===== src/rtl/ps2_pkg.sv =====
// ps2_pkg: shared states, command bytes and default timing for the PS/2 host path
package ps2_pkg;
  typedef enum logic [3:0] {IDLE, INHIBIT, REQ, WAIT_CLK, SEND, ACK, WAIT_IDLE, DONE, FAIL} state_t;
  localparam logic [7:0] CMD_RESET = 8'hFF;
  localparam logic [7:0] CMD_SET_LEDS = 8'hED;
  localparam logic [7:0] CMD_ECHO = 8'hEE;
  localparam logic [7:0] RSP_ACK = 8'hFA;
  localparam int INHIBIT_CYCLES_DEF = 10000;
  localparam int START_TIMEOUT_DEF = 1500000;
  localparam int XFER_TIMEOUT_DEF = 200000;
  localparam int FILTER_LEN_DEF = 8;
  localparam int TIMER_W = 21;
  function automatic logic odd_par(input logic [7:0] b);
    return ~^b;
  endfunction
endpackage


===== src/rtl/ps2_host_tx_filter.sv =====
// ps2_line_filter: 2-FF synchroniser plus stability filter with falling-edge strobe
module ps2_line_filter #(
  parameter int FILTER_LEN = 8
) (
  input  logic clk,
  input  logic rst,
  input  logic pin,
  output logic level,
  output logic fall_stb
);
  localparam int CW = $clog2(FILTER_LEN + 1);
  logic s1, s2;
  logic [CW-1:0] cnt;
  always_ff @(posedge clk) begin
    if (rst) begin
      s1 <= 1'b1;
      s2 <= 1'b1;
      level <= 1'b1;
      cnt <= '0;
      fall_stb <= 1'b0;
    end else begin
      s1 <= pin;
      s2 <= s1;
      fall_stb <= 1'b0;
      if (s2 == level) cnt <= '0;
      else if (cnt == CW'(FILTER_LEN - 1)) begin
        level <= s2;
        cnt <= '0;
        fall_stb <= level;
      end else cnt <= cnt + 1'b1;
    end
  end
endmodule


===== src/rtl/ps2_host_tx.sv =====
// ps2_host_tx: PS/2 host-to-device command transmitter over open-drain clock/data
module ps2_host_tx
  import ps2_pkg::*;
#(
  parameter int INHIBIT_CYCLES = INHIBIT_CYCLES_DEF,
  parameter int START_TIMEOUT = START_TIMEOUT_DEF,
  parameter int XFER_TIMEOUT = XFER_TIMEOUT_DEF,
  parameter int FILTER_LEN = FILTER_LEN_DEF
) (
  input  logic       clk_100mhz,
  input  logic       rst,
  input  logic [7:0] tx_data,
  input  logic       tx_start,
  input  logic       ps2_clk_in,
  input  logic       ps2_data_in,
  output logic       ps2_clk_oe,
  output logic       ps2_data_oe,
  output logic       busy,
  output logic       done,
  output logic       error
);
  state_t state, state_n;
  logic [TIMER_W-1:0] timer, timer_n;
  logic [3:0] bit_cnt, bit_cnt_n;
  logic [7:0] byte_q, byte_n;
  logic par, par_n, drv, drv_n, ack, ack_n;
  logic clk_f, data_f, fall_stb, data_fall_unused, xto;
  ps2_line_filter #(.FILTER_LEN(FILTER_LEN)) u_clk (
    .clk(clk_100mhz), .rst(rst), .pin(ps2_clk_in), .level(clk_f), .fall_stb(fall_stb)
  );
  ps2_line_filter #(.FILTER_LEN(FILTER_LEN)) u_data (
    .clk(clk_100mhz), .rst(rst), .pin(ps2_data_in), .level(data_f), .fall_stb(data_fall_unused)
  );
  assign xto = timer == TIMER_W'(XFER_TIMEOUT - 1);
  always_ff @(posedge clk_100mhz) begin
    if (rst) begin
      state <= IDLE;
      timer <= '0;
      bit_cnt <= '0;
      byte_q <= '0;
      par <= 1'b0;
      drv <= 1'b0;
      ack <= 1'b0;
    end else begin
      state <= state_n;
      timer <= timer_n;
      bit_cnt <= bit_cnt_n;
      byte_q <= byte_n;
      par <= par_n;
      drv <= drv_n;
      ack <= ack_n;
    end
  end
  always_comb begin
    state_n = state;
    timer_n = timer + 1'b1;
    bit_cnt_n = bit_cnt;
    byte_n = byte_q;
    par_n = par;
    drv_n = drv;
    ack_n = ack;
    unique case (state)
      IDLE: begin
        timer_n = '0;
        bit_cnt_n = '0;
        if (tx_start) begin
          byte_n = tx_data;
          par_n = odd_par(tx_data);
          state_n = INHIBIT;
        end
      end
      INHIBIT: state_n = (timer == TIMER_W'(INHIBIT_CYCLES - 1)) ? REQ : INHIBIT;
      REQ: begin
        timer_n = '0;
        state_n = WAIT_CLK;
      end
      WAIT_CLK: begin
        if (timer == TIMER_W'(START_TIMEOUT - 1)) state_n = FAIL;
        else if (fall_stb) begin
          drv_n = ~byte_q[0];
          bit_cnt_n = 4'd1;
          timer_n = '0;
          state_n = SEND;
        end
      end
      SEND: begin
        if (xto) state_n = FAIL;
        else if (fall_stb) begin
          bit_cnt_n = bit_cnt + 1'b1;
          drv_n = (bit_cnt >= 4'd9) ? 1'b0 : (bit_cnt == 4'd8) ? ~par : ~byte_q[bit_cnt[2:0]];
          if (bit_cnt == 4'd10) begin
            ack_n = data_f;
            state_n = ACK;
          end
        end
      end
      ACK: state_n = (xto || ack) ? FAIL : WAIT_IDLE;
      WAIT_IDLE: state_n = xto ? FAIL : (clk_f && data_f) ? DONE : WAIT_IDLE;
      default: state_n = IDLE;
    endcase
  end
  assign ps2_clk_oe = (state == INHIBIT) || (state == REQ);
  assign ps2_data_oe = (state == REQ) || (state == WAIT_CLK) || ((state == SEND) && drv);
  assign busy = state != IDLE;
  assign done = state == DONE;
  assign error = state == FAIL;
endmodule

===== config.mk =====
export PLATFORM = asap7
export DESIGN_NAME = ps2_host_tx
export DESIGN_NICKNAME = d
export VERILOG_FILES = /design/src/rtl/ps2_pkg.sv /design/src/rtl/ps2_host_tx_filter.sv /design/src/rtl/ps2_host_tx.sv
export SDC_FILE = /design/constraint.sdc
export NUM_CORES = 1
export LEC_CHECK = 0
export ABC_CLOCK_PERIOD_IN_PS = 723
export BUFFER_PORTS_ARGS = -buffer_cell BUFx2_ASAP7_75t_R
export CAP_MARGIN = 10
export CELL_PAD_IN_SITES_DETAIL_PLACEMENT = 1
export CELL_PAD_IN_SITES_GLOBAL_PLACEMENT = 1
export CORE_MARGIN = 1
export CORE_UTILIZATION = 52
export CORNER = TC
export DETAILED_ROUTE_END_ITERATION = 10
export MAX_ROUTING_LAYER = M5
export PLACE_DENSITY_LB_ADDON = 0.12
export SYNTH_ARGS = -nofsm -noshare
export SYNTH_HDL_FRONTEND = slang
export SYNTH_SLANG_ARGS = --single-unit

===== constraint.sdc =====
# times in ps, capacitances in fF
create_clock -name clk_100mhz -period 723 [get_ports clk_100mhz]
set_input_delay 36.15 -clock clk_100mhz [delete_from_list [all_inputs] [get_ports clk_100mhz]]
set_output_delay 36.15 -clock clk_100mhz [all_outputs]
set_load 0.5 [all_outputs]

# Word-level counts from Yosys, hierarchy flattened
# Cells that the tools add are included.
# classes
magnitude_cmp	2
n_bitwise	7
n_mux	28
addsub	4
eq_ne	25
n_reduce_logical	22
# ops
cell	n
4-bit 2-to-1 mux	12
21-bit 2-to-1 mux	2
21-bit one-hot mux with 2 select lines	1
4-bit one-hot mux with 7 select lines	1
4-bit by 3-bit equality test with 1-bit output (second input constant)	6
21-bit by 1-bit adder with 21-bit output (second input constant)	1
21-bit by 14-bit equality test with 1-bit output (second input constant)	1
21-bit by 18-bit equality test with 1-bit output (second input constant)	1
21-bit equality test (second input constant)	1
4-bit by 1-bit adder with 4-bit output (second input constant)	3
4-bit equality test (second input constant)	3
4-bit one-hot mux with 3 select lines	1
5-bit AND reduction	2
3-bit OR reduction	3
4-bit by 2-bit equality test with 1-bit output (second input constant)	2
1-bit 2-to-1 mux	8
4-bit AND reduction	2
8-bit XNOR reduction	1
1-bit inverter	7
2-bit inequality test (second input constant)	3
3-bit by 2-bit inequality test with 1-bit output (second input constant)	2
2-bit AND reduction	3
4-bit by 1-bit equality test with 1-bit output (second input constant)	1
4-bit greater-or-equal comparator (second input constant)	1
other kinds (14)	20
# word_totals
elab_cells	104
regBits	55
inputBits	13

# Logic depth before layout (Yosys ltp)
# depth
word_depth	8
depth_mapped	8
ltp_nobuf	6

# Cells and area by module
# Synthesis repeated with hierarchy kept, for this count alone.
# unflattened
hier_cells	335
hier_area_um2	42.530
# by_module_without_submodules
module	cells_each	n_inst	area_per_inst_um2	seq_area_each_um2
ps2_host_tx	277	1	33.840	11.664
ps2_line_filter	29	2	4.345	2.333

# Least setup slack after synthesis
# OpenSTA, ideal clock, no wires.
# synth_timing
path_kind	register to register
from	reg timer[4]
to	reg timer[19]
arrival_time_ps	350.8
setup_slack_ps	352.1
synth_period_minus_slack_ps	370.9
required_ps	702.9
path_stages_with_launch	8
path_cell_list	DFFHQNx1 -> OR5x1 -> OR5x1 -> OR5x1 -> BUFx3 -> OR4x1 -> NAND2x1 -> OA211x2
# synth_between
elab_chain_len	4
elab_cells_between_ends	5
# synth_lines
element	line	text
start, declared	ps2_host_tx.sv:23	logic [TIMER_W-1:0] timer, timer_n;
start signal, assigned	ps2_host_tx.sv:46	timer <= timer_n;
21-bit by 1-bit adder with 21-bit output	ps2_host_tx.sv:56	timer_n = timer + 1'b1;
21-bit 2-to-1 mux	ps2_host_tx.sv:79	else if (fall_stb) begin
21-bit 2-to-1 mux	ps2_host_tx.sv:78	if (timer == TIMER_W'(START_TIMEOUT - 1)) state_n = FAIL;
21-bit one-hot mux with 2 select lines (*)	ps2_host_tx.sv:62	unique case (state)
# Every way passes the cells marked *; elsewhere a longest branch is shown, timed or not.
# A chain may end at the register's enable or synchronous reset.

# Worst setup path after layout
# layout_timing
from	reg timer[0]
to	reg timer[19]
# Same word-level chain as after synthesis.

==> metrics <==
outcome=finished clean; Clock transition at path regs=53 ps; Yosys cell types=32; DRC=0; Relative slew margins=52.0%; CORE AREA=77.0 µm²; final hold vios=0; Synth area leader=DFFHQNx1; CTS tree=done; Worst-Margin Slew=153 ps; input/output buffers=17; pre-CTS WS=332 ps; vias=2806; Worst Slack Setup Final=326 ps; 1st-pass router iterations=4; gp weighted congestion=0.573; syn_area_per_cell=0.129 µm²; global-route wire length before repair=1270 µm; RSZ-0062 raised after global routing=false; sequential area share after synthesis=38.4%; Tot Pwr=0.000256 W; top cell type's share of synthesized area=38.4%; # rows=32; fraction of layout cells with a size suffix above 1=26.8%; Setup crit start kind=register; Area Growth Syn to Fin=7.26%; Die W=11.0 µm; final period utilization=54.9%; CP endpoint kind=register; static leakage=37.4 nW; Mapped Area=41.7 µm²; Top Ports=18; clock skew=7.87 ps; Syn Inst Count=324; ANT cells=0; final setup TNS=0 ps; routed wl M3=395 µm; vias in the first global route=2719; critical path required time=772 ps; Worst Hold Class=primary input to register; Antenna Violating Nets Remaining=0; Setup violations, final=0; filler cell count=579; nets=352; final wirelength=761 µm; grt ovf=0; Slew Limit Fails=0; Worst Path Class, Setup=register to register; Root Driver=BUFx2; total track usage=10.3%; Max-Cap Viols=0; Seq cells post-synth=55; CTS H-tree depth=2; Ys Warns=1; Clk Latency, worst-skew pair=62 ps; initial DRC count=64; Crit Path Max Fanout=8; CTS Buf Count=5; DR WL/cell=1.88 µm; WP data arrival=446 ps; Max Fclk=2520 MHz; CTS Sinks=55; Tmin final=397 ps; die outline area=120 µm²; die height=11.0 µm; pin count of the biggest net entering global routing=25; largest cells by area after synthesis=DFFHQNx1 38%, NAND2x1 7.5%, AND3x1 5.9%; M2 wire length=316 µm; initial core utilization=54.2%; clock buffer depth=2; post-cts resize count=0; DP Wirelength=567 µm; Net Count, Synth=337; Power Dens Cells=5710 nW/µm²; Peak VDD IR=1.34 mV; via/cell ratio=6.95; DR WL M4=31 µm
## cell usage in the layout (no fill, tap or decap)
cell / Yosys / routed
AND2x2: 10 / 10
AND3x1: 28 / 28
AND4x1: 10 / 10
AND5x1: 3 / 3
AO21x1: 17 / 17
AO22x1: 2 / 2
AO32x1: 4 / 4
AOI211x1: 2 / 2
AOI21x1: 2 / 2
AOI221x1: 1 / 1
AOI22x1: 1 / 1
BUFx2: 17 / 32
BUFx4f: 0 / 1
DFFHQNx1: 55 / 55
INVx1: 28 / 28
INVx3: 0 / 1
INVx6: 0 / 1
NAND2x1: 36 / 36
NAND3x1: 3 / 3
NOR2x1: 11 / 11
NOR3x1: 3 / 3
OA211x2: 15 / 15
OA21x2: 4 / 4
OA22x2: 1 / 1
OA31x2: 1 / 1
OAI21x1: 8 / 8
OAI22x1: 3 / 3
OR2x2: 12 / 12
OR3x1: 19 / 19
OR4x1: 8 / 8
OR5x1: 5 / 5
XNOR2x2: 7 / 7
XOR2x2: 6 / 6
## Yosys cell counts (all sizes together)
master and count:
AO32 4, OR2 12, AOI21 2, INV 28, OR5 5, AOI22 1, AO22 2, AND4 10
BUF 19, OA22 1, XNOR2 7, OA21 4, AO21 17, AOI221 1, NAND2 36, NAND3 3
NOR2 11, AOI211 2, OAI21 8, DFFHQN 55, OR4 8, AND2 10, OR3 19, XOR2 6
AND3 28, AND5 3, NOR3 3, OA31 1, OAI22 3, OA211 15
## critical path: stages, from the launching register on
cell and delay, ps:
DFFHQNx1 83, OR5x1 64, OR5x1 69, OR5x1 76, OR4x1 50, NAND2x1 13
OA211x2 28
## sequential cells by signal, summed over array words and instances, names as in the netlist
signal / cells
u_clk.s1: 1
byte_q: 8
u_clk.fall_stb: 1
u_data.s2: 1
state: 4
par: 1
timer: 21
drv: 1
u_clk.level: 1
u_clk.s2: 1
u_data.cnt: 4
bit_cnt: 4
u_clk.cnt: 4
u_data.level: 1
ack: 1
u_data.s1: 1
## power breakdown
group / internal (W) / switching [W] / total, W
Sequential: 0.000106 / 0.0000130 / 0.000119
Clock: 0.0000113 / 0.0000303 / 0.0000416
Combinational: 0.0000468 / 0.0000482 / 0.0000951
## layout make-up
cell class / instances / area [µm²] / area share, %
well taps: 64 / 1.87 / 4.17
flip-flops and latches: 55 / 16.0 / 35.8
clock buffers: 6 / 0.481 / 1.07
inverters: 28 / 1.22 / 2.74
repair buffers: 27 / 1.97 / 4.40
multi-input cells: 222 / 23.0 / 51.4
clock inverters: 2 / 0.190 / 0.423
## per-layer routing
| layer | share of wire [%] | track usage, % | vias to the layer above |
|---|---|---|---|
| M7 | 0 | - | - |
| M5 | 2.2 | 2.14 | 0 |
| M4 | 4.1 | 1.50 | 20 |
| M3 | 52 | 16.4 | 91 |
| M2 | 42 | 18.0 | 1532 |
| M1 | - | - | 1163 |
| M6 | 0 | - | 0 |
## stage by stage
stage	instance area [µm²]	std cells	util, %	hold slack, ps
CTS	44.3	397	57.5	0.147
global route	44.8	404	58.2	0.0450
global placement	43.4	386	56.3	46.6
finish	44.8	404	58.2	0.711
detailed placement	43.4	386	56.3	46.6
floorplan	41.7	324	-	45.7
## what timing repair did
action / in CTS / in global routing
setup buffers: 0 / 0
endpoints found under the hold margin: 3 / 7
hold buffers: 3 / 7
## final timing paths
path / slack (ps) / startpoint / to / cells past startpoint
min: 0.7 / rst / state[3] / 2
max: 326 / timer[0] / timer[19] / 6
max reg2reg: 326 / timer[0] / timer[19] / 6
min reg2reg: 38 / u_clk.s1 / u_clk.s2 / 1
## kinds of logic after synthesis
group	Yosys count	share of synthesized area [%]
buffers and inverters	47	6.46
and+or+nand+nor	148	33.3
xor gates and xnor gates	13	4.99
AOI/OAI and AO/OA	61	16.9
DFF	55	38.4
Power figures use the tool's default switching activity.
